`src/rtl/pot_rd_ctrl_if.sv`:
```
// Request/response and SPI pin bundle for the MCP41HVX1 read master.
// The slave modport is the controller's view; master is the surrounding environment.
interface pot_rd_ctrl_if;
  logic       rd_req;
  logic [3:0] rd_addr;
  logic       pot_busy;
  logic       rd_active;
  logic       rd_busy;
  logic       rd_done;
  logic [8:0] rd_data;
  logic       rd_err;
  logic       pot_cs_;
  logic       pot_sclk;
  logic       pot_mosi;
  logic       pot_miso;

  modport slave (
    input  rd_req, rd_addr, pot_busy, pot_miso,
    output rd_active, rd_busy, rd_done, rd_data, rd_err, pot_cs_, pot_sclk, pot_mosi
  );

  modport master (
    output rd_req, rd_addr, pot_busy, pot_miso,
    input  rd_active, rd_busy, rd_done, rd_data, rd_err, pot_cs_, pot_sclk, pot_mosi
  );
endinterface

```
`src/rtl/pot_rd_ctrl.sv`:
```
// SPI mode-0 read master for the MCP41HVX1 pot: sends a 16-bit Read Data command and
// captures the 9-bit register value, flagging CMDERR.
module pot_rd_ctrl #(
  parameter int unsigned HALF_DIV = 4
) (
  input  logic         clk,
  input  logic         rst_,
  pot_rd_ctrl_if.slave bus
);

  typedef enum logic [2:0] {
    StIdle,
    StWaitBus,
    StCsSetup,
    StShiftHi,
    StShiftLo,
    StCsHold,
    StCsGap
  } state_e;

  localparam logic [7:0] CntMax = 8'(HALF_DIV - 1);

  state_e      r_state, w_state_nxt;
  logic [7:0]  r_cnt;
  logic [4:0]  r_bit;
  logic [15:0] r_tx;
  logic [9:0]  r_rx;

  logic        r_rd_active, r_rd_busy, r_rd_done, r_rd_err;
  logic [8:0]  r_rd_data;
  logic        r_cs_n, r_sclk, r_mosi;

  logic w_accept, w_phase_end, w_timed, w_frame;
  logic w_active_d, w_cs_n_d, w_sclk_d, w_mosi_d, w_busy_d, w_done_d;

  assign w_accept    = (r_state == StIdle) && bus.rd_req && !r_rd_busy;
  assign w_phase_end = (r_cnt == CntMax);
  assign w_timed     = (r_state != StIdle) && (r_state != StWaitBus);

  always_comb begin
    w_state_nxt = r_state;
    unique case (r_state)
      StIdle:    if (w_accept) w_state_nxt = bus.pot_busy ? StWaitBus : StCsSetup;
      StWaitBus: if (!bus.pot_busy) w_state_nxt = StCsSetup;
      StCsSetup: if (w_phase_end) w_state_nxt = StShiftHi;
      StShiftHi: if (w_phase_end) w_state_nxt = StShiftLo;
      StShiftLo: if (w_phase_end) w_state_nxt = (r_bit == 5'd16) ? StCsHold : StShiftHi;
      StCsHold:  if (w_phase_end) w_state_nxt = StCsGap;
      StCsGap:   if (w_phase_end) w_state_nxt = StIdle;
      default:   w_state_nxt = StIdle;
    endcase
  end

  always_ff @(posedge clk or negedge rst_) begin
    if (!rst_) begin
      r_state <= StIdle;
      r_cnt   <= '0;
      r_bit   <= '0;
      r_tx    <= '0;
      r_rx    <= '0;
    end else begin
      r_state <= w_state_nxt;
      if (!w_timed || (w_state_nxt != r_state)) r_cnt <= '0;
      else                                      r_cnt <= r_cnt + 8'd1;
      if (w_accept) begin
        r_tx  <= {bus.rd_addr, 2'b11, 10'h3FF};
        r_bit <= '0;
      end else if ((r_state == StShiftHi) && w_phase_end) begin
        r_tx  <= {r_tx[14:0], 1'b0};
        r_bit <= r_bit + 5'd1;
      end
      // Sample on the edge where the registered SCLK goes high; only the last 10 bits matter.
      if ((r_state == StShiftHi) && (r_cnt == '0)) r_rx <= {r_rx[8:0], bus.pot_miso};
    end
  end

  // Outputs are registered one cycle behind the state they decode.
  always_comb begin
    w_frame    = (r_state == StCsSetup) || (r_state == StShiftHi) || (r_state == StShiftLo);
    w_active_d = w_timed;
    w_cs_n_d   = !(w_frame || (r_state == StCsHold));
    w_sclk_d   = (r_state == StShiftHi);
    w_mosi_d   = w_frame && r_tx[15];
    w_busy_d   = (r_state != StIdle) || w_accept;
    w_done_d   = (r_state == StIdle) && r_rd_busy;
  end

  always_ff @(posedge clk or negedge rst_) begin
    if (!rst_) begin
      r_rd_active <= 1'b0;
      r_rd_busy   <= 1'b0;
      r_rd_done   <= 1'b0;
      r_rd_err    <= 1'b0;
      r_rd_data   <= '0;
      r_cs_n      <= 1'b1;
      r_sclk      <= 1'b0;
      r_mosi      <= 1'b0;
    end else begin
      r_rd_active <= w_active_d;
      r_rd_busy   <= w_busy_d;
      r_rd_done   <= w_done_d;
      r_cs_n      <= w_cs_n_d;
      r_sclk      <= w_sclk_d;
      r_mosi      <= w_mosi_d;
      if (w_done_d) begin
        if (r_rx[9]) begin
          r_rd_data <= r_rx[8:0];
          r_rd_err  <= 1'b0;
        end else begin
          r_rd_err  <= 1'b1;
        end
      end
    end
  end

  assign bus.rd_active = r_rd_active;
  assign bus.rd_busy   = r_rd_busy;
  assign bus.rd_done   = r_rd_done;
  assign bus.rd_data   = r_rd_data;
  assign bus.rd_err    = r_rd_err;
  assign bus.pot_cs_   = r_cs_n;
  assign bus.pot_sclk  = r_sclk;
  assign bus.pot_mosi  = r_mosi;

endmodule

```
`src/flat_wrapper.sv`:
```
// flat-port wrapper written by rule: the top's interface ports become plain ports
module pot_rd_ctrl_flat 
#(
  parameter int unsigned HALF_DIV = 4
)
  (clk, rst_, bus_rd_req, bus_rd_addr, bus_pot_busy, bus_pot_miso, bus_rd_active, bus_rd_busy, bus_rd_done, bus_rd_data, bus_rd_err, bus_pot_cs_, bus_pot_sclk, bus_pot_mosi);
  pot_rd_ctrl_if bus_i ();
  input  logic clk;
  input  logic rst_;
  input wire logic [$bits(bus_i.rd_req)-1:0] bus_rd_req;
  input wire logic [$bits(bus_i.rd_addr)-1:0] bus_rd_addr;
  input wire logic [$bits(bus_i.pot_busy)-1:0] bus_pot_busy;
  input wire logic [$bits(bus_i.pot_miso)-1:0] bus_pot_miso;
  output wire logic [$bits(bus_i.rd_active)-1:0] bus_rd_active;
  output wire logic [$bits(bus_i.rd_busy)-1:0] bus_rd_busy;
  output wire logic [$bits(bus_i.rd_done)-1:0] bus_rd_done;
  output wire logic [$bits(bus_i.rd_data)-1:0] bus_rd_data;
  output wire logic [$bits(bus_i.rd_err)-1:0] bus_rd_err;
  output wire logic [$bits(bus_i.pot_cs_)-1:0] bus_pot_cs_;
  output wire logic [$bits(bus_i.pot_sclk)-1:0] bus_pot_sclk;
  output wire logic [$bits(bus_i.pot_mosi)-1:0] bus_pot_mosi;
  assign bus_i.rd_req = bus_rd_req;
  assign bus_i.rd_addr = bus_rd_addr;
  assign bus_i.pot_busy = bus_pot_busy;
  assign bus_i.pot_miso = bus_pot_miso;
  assign bus_rd_active = bus_i.rd_active;
  assign bus_rd_busy = bus_i.rd_busy;
  assign bus_rd_done = bus_i.rd_done;
  assign bus_rd_data = bus_i.rd_data;
  assign bus_rd_err = bus_i.rd_err;
  assign bus_pot_cs_ = bus_i.pot_cs_;
  assign bus_pot_sclk = bus_i.pot_sclk;
  assign bus_pot_mosi = bus_i.pot_mosi;
  pot_rd_ctrl #(.HALF_DIV(HALF_DIV)) u_core (.clk(clk), .rst_(rst_), .bus(bus_i));
endmodule
```
`config.mk`:
```
export PLATFORM = ihp-sg13g2
export DESIGN_NAME = pot_rd_ctrl_flat
export DESIGN_NICKNAME = d
export VERILOG_FILES = /design/src/rtl/pot_rd_ctrl_if.sv /design/src/rtl/pot_rd_ctrl.sv /design/src/flat_wrapper.sv
export SDC_FILE = /design/constraint.sdc
export NUM_CORES = 1
export LEC_CHECK = 0
export ABC_AREA = 0
export BUFFER_PORTS_ARGS = -buffer_cell sg13g2_buf_2
export CAP_MARGIN = 20
export CELL_PAD_IN_SITES_DETAIL_PLACEMENT = 1
export CELL_PAD_IN_SITES_GLOBAL_PLACEMENT = 2
export CORE_MARGIN = 30
export CORE_UTILIZATION = 37
export CTS_CLUSTER_DIAMETER = 50
export DETAILED_ROUTE_END_ITERATION = 10
export GPL_TIMING_DRIVEN = 0
export PLACE_DENSITY = 0.89
export SLEW_MARGIN = 20
export SYNTH_ARGS = -nofsm -noshare
export SYNTH_HDL_FRONTEND = slang
export SYNTH_SLANG_ARGS = --single-unit
```
`constraint.sdc`:
```
create_clock -name clk -period 1.2 [get_ports clk]
set_input_delay 0.06 -clock clk [delete_from_list [all_inputs] [get_ports clk]]
set_output_delay 0.06 -clock clk [all_outputs]
set_load 0.005 [all_outputs]
```
==> run_results.csv <==
group,metric,value,unit
sta,drv_fanout,1,
global_route,global_route.overflow_total,0,
clock_tree,worst_setup_hold_path_clk_slew,0.03,ns
routing,metal4_wirelength,161,um
clock_tree,cts_buffer_depth,2,
power_and_ir_drop,power_density,719.5,nW/um^2
sta,finalHoldViolCount,0,
setup_path,worst-path-max-fanout,4,
sta,whs,0.06552,ns
routing,drcViolationCount,0,
global_route,grt_max_degree,17,
routing,dr_wl_metal3,3.493,mm
global_route,global_route_wire_length_before_repair,12.71,mm
sta,worst_pin_slew,0.2760,ns
power_and_ir_drop,leakagePower,394.5,nW
placed_design,dp.final_hpwl,5.670,mm
placed_design,placement.io_buffers,24,
yosys,synth_xor_xnor_area_share,4.209,%
placed_design,gp_congestion,0.4859,
setup_path,worstRegToRegCells,8,
sta,slew_headroom,88.99,%
setup_path,worstSetupPathType,"flop to flop",
setup_path,critPathArrivalTime,1.45,ns
clock_tree,cts_num_sinks,58,
layout,fillerInstances,787,
clock_tree,tritoncts,"done",
routing,detail_route.iter0.violations,95,
yosys,fraction_of_the_mapped_netlist_area_in_compound_gates,5.906,%
placed_design,placement_setup_slack,-0.5307,ns
yosys,avgSynthCellArea,20.20,um^2
setup_path,critPathMostFrequentCell,"sg13g2_buf_2",
setup_path,crit-reg2reg-launch,"u_core.r_state[2]",
floorplanning,start_util,37.37,%
yosys,synth-simple-area-share,14.25,%
layout,layout.area.seq,2850,um^2
layout,share_of_final_layout_standard_cells_stronger_than_drive_strength_1,25.16,%
flow_run,timing.max_cap.violations,0,
layout,final_design_area_no_fill,5862,um^2
global_route,combined_global_route_utilization_of_all_metal_layers,3.987,%
floorplanning,floorplan.io_pins,25,
routing,vias,1866,
setup_path,crit_path_max_incr_delay,0.19,ns
clock_tree,clk_latency,0.33,ns
status,failed_checks,"max-fanout violations, negative setup slack",
yosys,synth_top_cells_by_area,"sg13g2_dfrbpq_1 63%, sg13g2_mux2_1 8.1%, sg13g2_nor2_1 2.9%",
routing,metal2_wl,5.147,mm
sta,min_period_over_period,103.2,%
layout,fin_nets,327,
power_and_ir_drop,peakVddDrop,8863,uV
setup_path,regToRegSetupSlack,-0.04,ns
layout,n_antenna_cell,0,
sta,setup_slack,-0.03896,ns
floorplanning,die_area,28930,um^2
yosys,synth.area.mux_share,8.094,%
routing,first_pass_iters,4,
status,outcome,"complete, but fails checks",
setup_path,worst_r2r_endpoint,"u_core.r_bit[3]",
clock_tree,cts_made_buffers,17,
routing,detail_route.vias_per_cell,5.795,
global_route,first_global_vias,1962,
layout,area_used_by_multi_input_combinational_logic,1506,um^2
sta,finalWorstPathRequiredPeriod,1.239,ns
yosys,synth_seq_cells,58,
sta,number_of_setup_violations_in_the_final_report,10,
routing,routed_wire_length_per_instance,27.33,um
setup_path,cp-startpoint,"u_core.r_state[2]",
floorplanning,die_h,170.1,um
sta,slew_viol_final,0,
yosys,syn-cell-area,4483,um^2
setup_path,critPathRequiredTime,1.41,ns
floorplanning,num_tap_cells,0,
yosys,netlist.top_cell.by_area,"sg13g2_dfrbpq_1",
yosys,largest_family_of_logic_cells_by_synthesized_area,"simple AND/OR/NAND/NOR gates",
yosys,synth.most_common_cell,"sg13g2_dfrbpq_1",
routing,detail-route-antenna-nets,0,
yosys,synthFlopType,"sg13g2_dfrbpq_1",
yosys,ys_seq_area_share,63.38,%
layout,area_growth_syn_to_layout,30.76,%
clock_tree,ctsRootBufferMaster,"sg13g2_buf_4",
clock_tree,cts.htree.levels,4,
yosys,netlist-cell-type-count,25,
setup_path,crit_path_cell_trace,"nand3b_1, buf_2, nor4_2, buf_2, buf_2, nand3_1, xor2_1, nor2_1",
floorplanning,die_x,170.1,um
placed_design,placed_cell_area,4846,um^2
setup_path,crit_slowest_cell,"sg13g2_dfrbpq_2",
sta,grt_setup_unrepaired,"yes",
sta,clock_skew,0.005117,ns
yosys,postSynthCellCount,222,
global_route,grt_antenna_before_repair,0,
yosys,ys_top_cells_by_count,"58 x sg13g2_dfrbpq_1, 20 x sg13g2_inv_1, 20 x sg13g2_mux2_1",
yosys,synth_top_area_share,63.38,%
routing,routed_wl,8.801,mm
setup_path,worstSetupEndpoint,"u_core.r_bit[3]",
worst_hold_path,hold_class,"primary input to asynchronous set/reset pin",
floorplanning,placement_rows,29,
sta,fmax,807.1,MHz
floorplanning,fp.coreArea,12000,um^2
yosys,syn_nets,231,
yosys,yosys_warnings,1,
setup_path,critPathLaunchType,"flop",
setup_path,critical_path.endpoint_type,"flop",
## registers in the layout, indices dropped and copies added (netlist names)
signal                count
u_core.bus.rd_data        9
u_core.r_state            3
u_core.r_bit              5
u_core.bus.rd_active      1
u_core.bus.rd_err         1
u_core.r_rx              10
u_core.bus.rd_done        1
u_core.r_tx              16
u_core.bus.pot_sclk       1
u_core.bus.pot_cs_        1
u_core.r_cnt              8
u_core.bus.rd_busy        1
u_core.bus.pot_mosi       1
## where the power goes
| group | switching, mW | internal, mW | total (mW) |
|---|---|---|---|
| Sequential | 0.00551 | 2.57 | 2.58 |
| Clock | 0.560 | 1.02 | 1.58 |
| Combinational | 0.0340 | 0.0302 | 0.0642 |
## layer usage
layer | share of wire [%] | track usage, % | up-vias
Metal1 | - | - | 982
Metal2 | 58 | 10.52 | 858
Metal3 | 40 | 5.936 | 26
Metal4 | 1.8 | 0 | 0
Metal5 | 0 | 0 | -
## metrics by stage
stage / setup TNS, ns / util, % / std cells / total power, mW
finish: -0.3049 / 48.87 / 322 / 4.218
global route: -1.856 / 48.87 / 322 / 4.343
CTS: -0.09973 / 46.57 / 306 / 4.251
detailed placement: -10.23 / 40.40 / 266 / 2.651
global placement: -4.870 / 39.19 / 246 / 2.641
floorplan: 0 / - / 222 / 2.607
## worst min path at each step
stage | from | to | slack [ns] | cells after the start
final | rst_ | u_core.r_cnt[7] | 0.07 | 2
after global routing | rst_ | u_core.r_cnt[7] | 0.05 | 2
after CTS | rst_ | u_core.r_cnt[7] | 0.05 | 2
after detailed placement | bus_pot_miso | u_core.r_rx[0] | 0.25 | 2
after global placement | bus_rd_addr[3] | u_core.r_tx[15] | 0.25 | 3
after floorplan | rst_ | u_core.bus.pot_cs_ | 0.16 | 0
## critical path, delay by kind of cell, from the launching register on
family / cells / cell delay, ns
buf+inv: 3 / 0.35
simple gates: 4 / 0.46
xor+xnor: 1 / 0.12
flops: 1 / 0.19
## cell usage in the layout (no fill, tap or decap), types with 4 or more instances in the layout
cell / count
sg13g2_buf_1: 32
sg13g2_nor3_1: 12
sg13g2_xor2_1: 9
sg13g2_buf_8: 23
sg13g2_nand2b_1: 4
sg13g2_dlygate4sd3_1: 7
sg13g2_inv_1: 26
sg13g2_nand2_1: 12
sg13g2_nand3_1: 5
sg13g2_mux2_1: 20
sg13g2_o21ai_1: 10
sg13g2_buf_2: 36
sg13g2_nor2_1: 18
sg13g2_a21oi_1: 11
sg13g2_dfrbpq_2: 5
sg13g2_dfrbpq_1: 53
sg13g2_buf_4: 4
sg13g2_xnor2_1: 4
## final cells by class
class	count	area share, %
flip-flops and latches	58	48.62
multi-input cells	134	25.69
repair buffers	78	14.39
clock buffers	17	6.685
plain buffers	9	2.197
inverters	20	1.857
clock inverters	6	0.5571
## cells by family after synthesis
logic type | count (synthesis)
mux | 20
buf+inv | 30
simple gates | 73
flops | 58
compound gates | 28
xor+xnor | 13
## timing repair
item	CTS	global route
pin swaps	6	15
gates cloned	0	0
endpoints found under the hold margin	7	0
setup buffers	10	17
hold buffers	7	0
resized for setup	29	24
setup endpoints to repair	38	47
No activity file was read; power rests on OpenSTA's default activity.
